### config.mk
export PLATFORM = asap7
export DESIGN_NAME = note_match_judge
export DESIGN_NICKNAME = d
export VERILOG_FILES = /design/src/rtl/note_match_judge.sv
export SDC_FILE = /design/constraint.sdc
export NUM_CORES = 1
export LEC_CHECK = 0
export BUFFER_PORTS_ARGS = -buffer_cell BUFx4_ASAP7_75t_R
export CAP_MARGIN = 10
export CORE_MARGIN = 2
export CORE_UTILIZATION = 59
export CORNER = WC
export DETAILED_ROUTE_END_ITERATION = 8
export PLACE_DENSITY = 0.8
export SLEW_MARGIN = 20
export SYNTH_ARGS = -nofsm -noshare
export SYNTH_HDL_FRONTEND = slang
export SYNTH_SLANG_ARGS = --single-unit
export TNS_END_PERCENT = 5
### constraint.sdc
# times in ps, capacitances in fF
create_clock -name clk -period 1000 [get_ports clk]
set_input_delay 300 -clock clk [delete_from_list [all_inputs] [get_ports clk]]
set_output_delay 300 -clock clk [all_outputs]
set_load 5 [all_outputs]
### src/rtl/note_match_judge.sv
// Purpose : learning-mode judge; debounces note keys + octave switches, scores each press
//           against the presented note code, drives is_match and saturating hit/miss counters.
// Latency : key change -> keys_stb after DEB_CYC+1 edges; verdict registered one edge later.
// Backpressure: none; note_strobe is always accepted (abandons the current note without a miss).
// Ports   : clk, rst (sync, active-high), en, note_strobe, note_code[5:0], keys_raw[6:0]
//           (bit6=do..bit0=si), oct_high, oct_low -> is_match, hit_cnt, miss_cnt, wrong (pulse).
// Config  : define STRICT_OCTAVE_EN to also require the octave switches to match the note group.
module note_match_judge #(
  parameter int DEB_CYC     = 2_000_000,
  parameter int TIMEOUT_CYC = 300_000_000,
  parameter int CNT_W       = 8
) (
  input  logic             clk,
  input  logic             rst,
  input  logic             en,
  input  logic             note_strobe,
  input  logic [5:0]       note_code,
  input  logic [6:0]       keys_raw,
  input  logic             oct_high,
  input  logic             oct_low,
  output logic             is_match,
  output logic [CNT_W-1:0] hit_cnt,
  output logic [CNT_W-1:0] miss_cnt,
  output logic             wrong
);

  localparam int DW = (DEB_CYC > 1) ? $clog2(DEB_CYC) : 1;
  localparam int TW = (TIMEOUT_CYC > 1) ? $clog2(TIMEOUT_CYC) : 1;
  localparam logic [DW-1:0] DEB_LAST = DW'(DEB_CYC - 1);
  localparam logic [TW-1:0] TMO_LAST = TW'(TIMEOUT_CYC - 1);

  typedef enum logic [1:0] {S_IDLE, S_WAIT, S_MATCH, S_WRONG} state_e;

  state_e           state_q, state_d;
  logic [5:0]       code_q, code_d;
  logic [8:0]       vec_prev_q, vec_prev_d;
  logic [DW-1:0]    deb_cnt_q, deb_cnt_d;
  logic [8:0]       stb_q, stb_d;          // {keys[6:0], oct_high, oct_low}
  logic [6:0]       stb_prev_q, stb_prev_d;
  logic [TW-1:0]    tmo_q, tmo_d;
  logic [CNT_W-1:0] hit_q, hit_d, miss_q, miss_d;
  logic             wrong_q, wrong_d;
  logic             is_match_q, is_match_d;

  logic [8:0] vec;
  logic       press;
  logic       correct;
  logic       oct_ok;
  logic       hit_inc, miss_inc;
  logic [5:0] code_m1;
  logic [2:0] note_idx;
  logic [5:0] grp;
  logic [6:0] exp_keys;

  assign vec = {keys_raw, oct_high, oct_low};

  // Shared debounce: counter restarts on any change and parks at its last value once stable.
  always_comb begin
    deb_cnt_d  = deb_cnt_q;
    stb_d      = stb_q;
    vec_prev_d = vec;
    stb_prev_d = stb_q[8:2];
    if (vec != vec_prev_q) begin
      deb_cnt_d = '0;
    end else if (deb_cnt_q == DEB_LAST) begin
      stb_d = vec;
    end else begin
      deb_cnt_d = deb_cnt_q + 1'b1;
    end
  end

  // A press is the debounced key field leaving all-zero; octave bits alone never press.
  assign press = (stb_prev_q == 7'd0) && (stb_q[8:2] != 7'd0);

  // Melody code decode: code-1 splits into note (mod 7) and group (div 7).
  assign code_m1  = code_q - 6'd1;
  assign note_idx = 3'(code_m1 % 6'd7);
  assign grp      = code_m1 / 6'd7;
  assign exp_keys = 7'(7'b1000000 >> note_idx);

`ifdef STRICT_OCTAVE_EN
  always_comb begin
    oct_ok = 1'b0;
    if (grp <= 6'd2)      oct_ok = !stb_q[1] && !stb_q[0];
    else if (grp <= 6'd5) oct_ok = !stb_q[1] &&  stb_q[0];
    else                  oct_ok =  stb_q[1] && !stb_q[0];
  end
`else
  // grp only matters for the strict-octave build.
  assign oct_ok = 1'b1 | (|grp);
`endif

  // exp_keys is one-hot, so equality also rejects multi-key presses.
  assign correct = (stb_q[8:2] == exp_keys) && oct_ok;

  always_comb begin
    state_d  = state_q;
    code_d   = code_q;
    tmo_d    = tmo_q;
    hit_inc  = 1'b0;
    miss_inc = 1'b0;
    wrong_d  = 1'b0;
    if (!en) begin
      state_d = S_IDLE;
    end else begin
      case (state_q)
        S_IDLE: ;
        S_WAIT: begin
          if (code_q == 6'd0) begin
            state_d = S_MATCH;
          end else if (press) begin
            if (correct) begin
              hit_inc = 1'b1;
              state_d = S_MATCH;
            end else begin
              miss_inc = 1'b1;
              wrong_d  = 1'b1;
              state_d  = S_WRONG;
            end
          end else if (tmo_q == TMO_LAST) begin
            miss_inc = 1'b1;
            tmo_d    = '0;
          end else begin
            tmo_d = tmo_q + 1'b1;
          end
        end
        S_MATCH: ;
        S_WRONG: begin
          if (stb_q[8:2] == 7'd0) state_d = S_WAIT;
        end
        default: state_d = S_IDLE;
      endcase
      // A strobe in any state starts a fresh note; a press judged this cycle used the old code.
      if (note_strobe) begin
        code_d  = note_code;
        tmo_d   = '0;
        state_d = S_WAIT;
      end
    end
  end

  assign is_match_d = (state_d == S_MATCH);
  assign hit_d  = (hit_inc  && (hit_q  != '1)) ? hit_q  + 1'b1 : hit_q;
  assign miss_d = (miss_inc && (miss_q != '1)) ? miss_q + 1'b1 : miss_q;

  always_ff @(posedge clk) begin
    if (rst) begin
      state_q    <= S_IDLE;
      code_q     <= '0;
      vec_prev_q <= '0;
      deb_cnt_q  <= '0;
      stb_q      <= '0;
      stb_prev_q <= '0;
      tmo_q      <= '0;
      hit_q      <= '0;
      miss_q     <= '0;
      wrong_q    <= 1'b0;
      is_match_q <= 1'b0;
    end else begin
      state_q    <= state_d;
      code_q     <= code_d;
      vec_prev_q <= vec_prev_d;
      deb_cnt_q  <= deb_cnt_d;
      stb_q      <= stb_d;
      stb_prev_q <= stb_prev_d;
      tmo_q      <= tmo_d;
      hit_q      <= hit_d;
      miss_q     <= miss_d;
      wrong_q    <= wrong_d;
      is_match_q <= is_match_d;
    end
  end

  assign is_match = is_match_q;
  assign hit_cnt  = hit_q;
  assign miss_cnt = miss_q;
  assign wrong    = wrong_q;

endmodule

==> out/results.txt, run 1 <==
Outcome - finished clean
Hold EP - miss_cnt[7]
Peak VDD IR - 0.00160 V
GPL Wtd Cong - 0.512
Final wirelength - 1.14 mm
Reg2reg end - tmo_q[24]
Synth top area share - 39.4%
Vias per cell - 7.09
Sequential cell area - 28.9 µm²
Tightest Pin Transition - 219 ps
CTS buffer count - 9
Ys flop type - DFFHQNx1
DRT antenna net count - 0
Post-CTS Hold Buffers - 0
Post-Syn Nets - 582
Post-CTS setup buffers - 0
DP Wirelength - 841 µm
RSZ-0062 raised after global routing - no
Top area cells in the synthesized netlist - DFFHQNx1 (39%), NAND2x1 (6.1%), AND3x1 (6.0%), AND2x2 (4.3%), XNOR2x2 (3.9%)
Worst hold path class - reg2reg
Clk sink count - 99
Count leader, synth - DFFHQNx1
Sequential share of the synthesized area - 39.4%
Layout area overhead - 7.29%
Critical path peak fanout - 6
Yosys reg bits - 99
First-pass DRT Iterations - 3
Kind of critical path - in2reg
Total of max-cap violations - 0
R2R Setup Slk - 220 ps
Initial DRC Count - 149
H-tree depth - 3
Startpoint class of the critical path - input pin
Clock Skew - 7.59 ps
Critical-path top delay cell - OR5x1
# rows - 40
Worst relative slew slack - 31.7%
Worst-case reg-to-reg path depth - 10
Net count reported at finish - 599
GR Util All Layers - 6.03%
Worst path max stage delay - 99 ps
Setup TNS - 0 ps
Vias after detailed routing - 4,714
Routed length per placed instance - 1.71 µm
Chip Height - 15.1 µm
Area of the multi-input gates - 39.8 µm²
Cts repair resizes - 0
Clk pin slew, worst setup/hold paths - 43 ps
Final hold vios - 0
Largest net degree at the start of global routing - 32
Number of cells on the worst hold path - 1
Total grt overflow - 0
Die width - 15.1 µm
Final Cell Area - 78.5 µm²
DP Area - 77.0 µm²
Post-synth cell types - 38
Max Slew Vio Count - 0
Yosys warns - 1
Achievable Freq - 1270 MHz
Starting Density - 61.2%
Ports - 37
Crit-path leading delay family - simple AND/OR/NAND/NOR gates
Final setup viols - 0
ANT cells - 0
Filler instances - 630
TritonCTS clock tree - done
CTS root buf - BUFx4
Netlist Area Pre-Place - 73.2 µm²
Placed cell count - 649
FF-to-FF Start - code_q[2]
Asr flop ratio synth - 0%
Lkg Pwr - 1030 nW
PD cells - 2070 nW/µm²
Final Power - 0.163 mW
WP buf/inv - 1
Crit path cell chain - BUFx4 > NAND2x1 > OR3x1 > OA21x2 > OR5x1 > OR5x1 > OR2x2 > OR5x1 > XOR2x2 > AND2x2
Synth cell count leaders - DFFHQNx1 (99), NAND2x1 (51), AND3x1 (50)
Clock Tree Buf Depth - 2
I/O Buffers - 36
Critical path arrival - 864 ps
Cell mode on critical path - OR5x1
Cell taking the most area after synthesis - DFFHQNx1
Die ar. - 229 µm²
Pre-CTS WS - 112 ps
Post-route insts no fill - 665
Mapped Avg Cell Area - 0.130 µm²
Vias in the first global route - 4,352
Drc violations - 0
Worst-Skew Late Latency - 98 ps
CP Capture Type - register
Core area - 120 µm²
Period minus WS final - 789 ps
Final worst setup slack - 211 ps
Min-delay src - miss_cnt[7]
Share of cells above drive strength 1 - 31.8%
First-pass GRT wire length - 1.88 mm
Cells after synthesis - 563
Tcrit/Tclk final - 78.9%
WP data required - 1076 ps
==> routing by layer <==
| metal | routed length [µm] | GRT usage (%) | vias up |
|---|---|---|---|
| M7 | 0 | 0 | - |
| M4 | 101 | 2.47 | 32 |
| M3 | 544 | 11.7 | 214 |
| M2 | 464 | 13.7 | 2503 |
| M5 | 27 | 1.54 | 0 |
| M1 | - | - | 1965 |
| M6 | 0 | 0 | 0 |
==> cells in the final DEF (no fill, tap or decap), types with 3 or more instances in the layout <==
cell type and instances:
XOR2x2 10, AND3x1 50, INVx1 47, OR4x1 14, NOR3x1 3, OR3x1 30
DFFHQNx1 99, NAND3x1 3, OA21x2 18, AO32x1 4, BUFx4 45, INVx5 3
OA211x2 13, AND4x1 15, OAI21x1 14, BUFx2 3, AOI21x1 14, NOR2x1 17
OR5x1 9, AO21x1 20, NAND2x1 51, AND3x2 4, OR2x2 19, XNOR2x2 18
AND5x1 4, AND2x2 36
==> cell families after synthesis <==
family / count (synthesis) / share of synthesized area (%)
simple gates: 264 / 33.8
xor+xnor: 29 / 6.37
flops: 99 / 39.4
buf+inv: 80 / 6.18
compound gates: 91 / 14.2
==> report_power, final <==
part	internal, mW	leakage [nW]	switching, mW
clock	0.0172	25.1	0.0315
sequential	0.0923	253	0.00171
combinational	0.00962	751	0.00952
total	0.119	1030	0.0427
==> cell type report <==
cell class,count,share of cell area (%)
clock buffers,11,1.41
clock inverters,5,0.576
inverters,48,2.73
multi-input cells,384,50.7
flip-flops and latches,99,36.8
well taps,80,2.97
repair buffers,38,4.86
==> flip-flops by register name, summed over array words and instances, names as in the netlist <==
register    cells
code_q          6
deb_cnt_q      21
stb_q           7
vec_prev_q      9
miss_cnt        8
hit_cnt         8
wrong           1
stb_prev_q      7
state_q         2
tmo_q          29
is_match        1
==> stage by stage <==
step           utilization (%)  hold WS [ps]
6_report                  65.7          86.1
2_1_floorplan                -          81.1
3_5_place_dp              64.4          86.1
3_3_place_gp              64.4          83.2
4_1_cts                   65.7          85.8
5_1_grt                   65.7          90.9
==> worst max-delay path by stage <==
stage          startpoint         to  slack [ps]  cells after the start
4_1_cts                en  tmo_q[24]         219                     10
3_3_place_gp           en  tmo_q[24]         120                     10
6_report               en  tmo_q[24]         211                     10
3_5_place_dp           en  tmo_q[24]         112                     10
2_1_floorplan          en  tmo_q[24]         171                      9
5_1_grt         code_q[2]  tmo_q[24]         202                     10
(Power assumes the default switching activity.)
==> inputs of run 2 (changes only) <==
Settings changed: ABC_AREA set to 1, CORE_UTILIZATION 59 to 55, PLACE_DENSITY 0.8 to 0.78.
Clock period 1000 ps to 720 ps, I/O delays scaled along.
==> run 2 against run 1 <==
Compared with the run above:
- the flow now finishes with violations (negative setup slack)
- routed wire length grew 16%
- synthesized cell count rose by 15%
- cell area up 17%
- flip-flop and latch count did not move
- utilization is 1.2 points lower
- register-to-register slack worse by 330 ps
- via count is 13% higher
- synthesized area up 9.0%
- combinational power rose to 5.2 times the previous value
- sequential share of layout area shrank 5.3 points
- die area increased by 12%
- clock power is 29% higher
- critical endpoint is now miss_cnt[2]
==> out/results.txt, run 2 <==
Outcome - finished, violations left
Failing checks - negative setup slack
Synth cell count leaders - INVx1 (114), DFFHQNx1 (99), NOR2x1 (60)
Vias in the first global route - 5,305
Kind of critical path - reg2reg
Achievable Freq - 1210 MHz
ANT cells - 0
Startpoint class of the critical path - register
WP data required - 790 ps
Yosys reg bits - 99
PD cells - 3230 nW/µm²
Largest net degree at the start of global routing - 32
TritonCTS clock tree - done
Cells after synthesis - 645
CTS root buf - BUFx4
Pre-CTS WS - -100 ps
Tightest Pin Transition - 199 ps
Die ar. - 257 µm²
Net count reported at finish - 758
Reg2reg end - miss_cnt[2]
Wire length on M3 - 697 µm
Netlist Area Pre-Place - 79.8 µm²
GPL Wtd Cong - 0.536
Ports - 37
Filler instances - 748
Final wirelength - 1.32 mm
DRT antenna net count - 0
CP Capture Point - miss_cnt[2]
First-pass GRT wire length - 2.24 mm
Area of the multi-input gates - 44.3 µm²
Vias after detailed routing - 5,349
RSZ-0062 raised after global routing - yes
Die width - 16.0 µm
Max Slew Vio Count - 0
DP Wirelength - 1.05 mm
Critical path peak fanout - 6
Final Power - 0.297 mW
Worst hold path class - reg2reg
First-pass DRT Iterations - 4
Mapped Avg Cell Area - 0.124 µm²
Total of max-cap violations - 0
Share of cells above drive strength 1 - 31.0%
Largest registers - tmo_q (29), deb_cnt_q (21), vec_prev_q (9)
M4 WL - 88 µm
Worst relative slew slack - 37.9%
Total grt overflow - 0
Initial DRC Count - 81
Final hold vios - 0
Top area cells in the synthesized netlist - DFFHQNx1 (36%), NOR2x1 (6.6%), INVx1 (6.3%), NAND2x1 (5.8%), AND3x1 (5.7%)
I/O Buffers - 36
CP Capture Type - register
WL M2 - 505 µm
Core area - 142 µm²
Post-Syn Nets - 664
Clock Skew - 6.16 ps
FF-to-FF Start - code_q[1]
Sequential share of the synthesized area - 36.2%
Cell taking the most area after synthesis - DFFHQNx1
R2R Setup Slk - -108 ps
Final setup viols - 19
Count leader, synth - INVx1
Ys flop type - DFFHQNx1
H-tree depth - 3
# rows - 44
Chip Height - 16.0 µm
Routed length per placed instance - 1.60 µm
Yosys warns - 1
Vias per cell - 6.44
Synth top area share - 36.2%
Clk sink count - 99
Post-synth cell types - 34
Worst-case reg-to-reg path depth - 22
Critical path arrival - 898 ps
Asr flop ratio synth - 0%
Drc violations - 0
Commonest non-fill, non-tap cell in the layout - INVx1
Worst-Skew Late Latency - 96 ps
Largest register FFs - 29
Leading cell types in the layout, fill and taps excluded - INVx1 (107), DFFHQNx1 (99), NOR2x1 (58)
Final worst setup slack - -108 ps
Peak VDD IR - 0.00110 V
Period minus WS final - 828 ps
Crit. Startpoint - code_q[1]
Clk pin slew, worst setup/hold paths - 40 ps
CTS buffer count - 9
Layout area overhead - 15.1%
GR Util All Layers - 6.31%
Sequential cell area - 28.9 µm²
Tcrit/Tclk final - 115%
Clock Tree Buf Depth - 2
Biggest register - tmo_q
Lkg Pwr - 1180 nW
Starting Density - 56.0%
run 2: changes by cell type in the layout (fill, tap and decap cells not counted), moves of 15 or more:
cell and change:
AOI21x1 +18, BUFx2 +52, INVx1 +60, NAND3x1 +15, NOR2x1 +41, OR2x2 -19
OR3x1 -21
run 2: what timing repair did:
action	in CTS	in global routing
pin swaps	2	27
resized for setup	3	16
hold buffers	0	0
setup buffers	2	7
setup endpoints to repair	20	26
run 2: worst min path at each step:
stage                 from     endpoint  slack (ps)  depth (start not counted)
5_1_grt        miss_cnt[7]  miss_cnt[7]          84                          1
2_1_floorplan  miss_cnt[7]  miss_cnt[7]          76                          1
3_3_place_gp   miss_cnt[7]  miss_cnt[7]          78                          1
3_5_place_dp    hit_cnt[7]   hit_cnt[7]          80                          1
4_1_cts         hit_cnt[7]   hit_cnt[7]          80                          1
6_report        hit_cnt[7]   hit_cnt[7]          79                          1
run 2: power breakdown:
part	total (mW)	internal [mW]	leakage [nW]	switching [mW]
Clock	0.0630	0.0236	21.7	0.0394
Sequential	0.130	0.128	253	0.000932
Combinational	0.104	0.0467	904	0.0566
Total	0.297	0.199	1180	0.0968
run 2: critical path, cell delays in order, from the launching register on:
cell and delay, ps:
DFFHQNx1 103, NAND2x2 46, NOR3x2 33, NOR2x1 35, BUFx2 40, AND4x1 49, NOR2x1 33, BUFx6f 35
NOR3x1 33, NOR2x2 34, BUFx3 34, OAI21x1 25, NAND2x2 23, BUFx6f 31, BUFx2 29, AOI21x1 20
AOI21x1 27, NAND2x2 28, NOR3x2 31, BUFx6f 36, NOR2x2 30, NAND2x1 23, AOI21x1 19
run 2: area by class of cell:
cell class                 count  area share [%]
timing repair buffer         107            10.4
tap                           88            2.80
clock inverter                 2           0.159
multi-input combinational    406            48.2
inverter                     116            5.67
sequential                    99            31.4
clock buffer                  12            1.33
run 2: stage by stage:
| step | TNS [ps] | instance area, µm² | cells | hold WS [ps] | utilization (%) |
|---|---|---|---|---|---|
| floorplan | -1415 | 79.8 | 645 | 76.4 | - |
| global placement | -1329 | 89.0 | 807 | 78.2 | 62.5 |
| detailed placement | -1636 | 89.0 | 807 | 79.7 | 62.5 |
| CTS | -1698 | 90.7 | 823 | 79.9 | 63.7 |
| global route | -2638 | 91.8 | 830 | 83.7 | 64.5 |
| finish | -1854 | 91.8 | 830 | 78.9 | 64.5 |
run 2: cell families after synthesis:
family                    count (synthesis)  synth area share, %
AOI/OAI and AO/OA                       125                 17.8
xor gates and xnor gates                 26                 5.23
buffers and inverters                   140                 8.92
DFF                                      99                 36.2
and+or+nand+nor                         255                 31.9
run 2: metal layers:
metal,global-route usage [%],part of all wire [%]
M2,13.0,38
M3,13.7,53
M4,2.31,6.6
M5,1.45,2.5
M6,0,0
M7,0,0
==> inputs of run 3 (changes only) <==
Settings changed: CORE_MARGIN 2 to unset.
==> run 3 against run 2 <==
Compared with the run above:
- sequential power is essentially flat
- the flow still finishes with violations (negative setup slack)
- sequential share of layout area grew 0.25 points
- highest routed layer unchanged
- cell count shrank 0.60%
==> out/results.txt, run 3 (same netlist as run 2, synthesis figures left out) <==
Min-delay src - hit_cnt[7]
Tightest Pin Transition - 201 ps
Biggest register - tmo_q
Clk pin slew, worst setup/hold paths - 42 ps
I/O Buffers - 36
FF-to-FF Start - code_q[0]
Crit. Startpoint - code_q[0]
Largest register FFs - 29
Largest net degree at the start of global routing - 32
Vias after detailed routing - 5,389
Clock Tree Buf Depth - 2
PD cells - 3230 nW/µm²
Tcrit/Tclk final - 115%
Max Slew Vio Count - 0
Routed length per placed instance - 1.57 µm
Final worst setup slack - -109 ps
Crit-path leading delay family - simple AND/OR/NAND/NOR gates
Fin Hold WS - 79.4 ps
Final setup viols - 20
Worst relative slew slack - 37.2%
First-pass GRT wire length - 2.21 mm
DRT antenna net count - 0
Core area - 142 µm²
Achievable Freq - 1210 MHz
Chip Height - 14.0 µm
First-pass DRT Iterations - 4
Clk sink count - 99
Die width - 14.0 µm
WP data required - 791 ps
Worst path max stage delay - 107 ps
GR Util All Layers - 8.46%
Peak VDD IR - 0.00105 V
Critical path arrival - 901 ps
Vias in the first global route - 5,185
Filler instances - 734
H-tree depth - 3
Period minus WS final - 829 ps
ANT cells - 0
RSZ-0062 raised after global routing - yes
Drc violations - 0
Largest registers - tmo_q (29), deb_cnt_q (21), vec_prev_q (9)
Initial DRC Count - 87
DP Wirelength - 1.02 mm
Worst hold path class - reg2reg
Failing checks - negative setup slack
Worst-Skew Late Latency - 97 ps
CTS root buf - BUFx4
Total of max-cap violations - 0
Critical-path top delay cell - DFFHQNx1
Final wirelength - 1.30 mm
TritonCTS clock tree - done
DP Area - 88.7 µm²
CP Capture Type - register
Total grt overflow - 0
Net count reported at finish - 751
CTS buffer count - 9
Sequential cell area - 28.9 µm²
Lkg Pwr - 1170 nW
Post-CTS Hold Buffers - 0
Clock Skew - 8.45 ps
WP buf/inv - 4
Area of the multi-input gates - 44.0 µm²
Leading cell types in the layout, fill and taps excluded - INVx1 (112), DFFHQNx1 (99), NOR2x1 (58)
Final hold vios - 0
GPL Wtd Cong - 0.547
Startpoint class of the critical path - register
Ports - 37
Critical path peak fanout - 6
R2R Setup Slk - -109 ps
Outcome - finished, violations left
Starting Density - 56.0%
Vias per cell - 6.53
Share of cells above drive strength 1 - 29.3%
Final Cell Area - 91.1 µm²
# rows - 44
Commonest non-fill, non-tap cell in the layout - INVx1
Crit path cell chain - NAND2x2 > NOR3x1 > XOR2x2 > NOR2x1 > NOR2x1 > INVx1 > OAI21x1 > NOR2x2 > BUFx3 > OAI21x1 > OAI21x1 > NAND2x2 > BUFx6f > AND3x1 > NOR2x1 > NAND3x2 > NOR3x2 > BUFx6f > AO21x1 > AOI21x1
Layout area overhead - 14.2%
Die ar. - 197 µm²
Kind of critical path - reg2reg
==> run 3: cell types whose count changed in the layout (fill, tap and decap cells not counted), sizes merged <==
cell  change
BUF       -7
INV       +2
==> run 3: timing repair <==
item	4_1_cts	5_1_grt
cloned	0	1
setup endpoints to repair	20	23
setup buffers	0	3
hold endpoints to repair	0	0
pin swaps	0	15
gates resized for setup	2	14
==> run 3: stage by stage <==
stage | total power, mW | worst slack, ps | setup TNS [ps] | util [%] | std cells
2_1_floorplan | 0.207 | -83.4 | -1415 | - | 645
3_3_place_gp | 0.228 | -80.3 | -1396 | 62.3 | 805
3_5_place_dp | 0.229 | -103 | -1793 | 62.3 | 805
4_1_cts | 0.293 | -108 | -1875 | 63.5 | 821
5_1_grt | 0.303 | -139 | -2533 | 64.0 | 825
6_report | 0.294 | -109 | -1902 | 64.0 | 825
==> run 3: cell type report <==
type | count | share of cell area, %
Multi-Input combinational cell | 406 | 48.4
Sequential cell | 99 | 31.7
Timing Repair Buffer | 100 | 9.78
Inverter | 116 | 5.63
Tap cell | 88 | 2.82
Clock buffer | 12 | 1.39
Clock inverter | 4 | 0.320
==> run 3: where the power goes <==
part / internal (mW) / switching (mW) / leakage [nW]
registers: 0.128 / 0.000959 / 253
logic: 0.0409 / 0.0553 / 890
clock network: 0.0262 / 0.0412 / 25.2
==> run 3: final timing paths <==
path | to | cells past startpoint
max | hit_cnt[5] | 20
min | hit_cnt[7] | 1
max reg2reg | hit_cnt[5] | 20
min reg2reg | hit_cnt[7] | 1
==> run 3: layer usage <==
metal / GRT usage, % / vias up / routed length, µm
M1: - / 2262 / -
M2: 18.5 / 2912 / 517
M3: 17.9 / 180 / 667
M4: 1.94 / 35 / 76
M5: 2.53 / 0 / 35
M6: 0 / 0 / 0
M7: 0 / - / 0
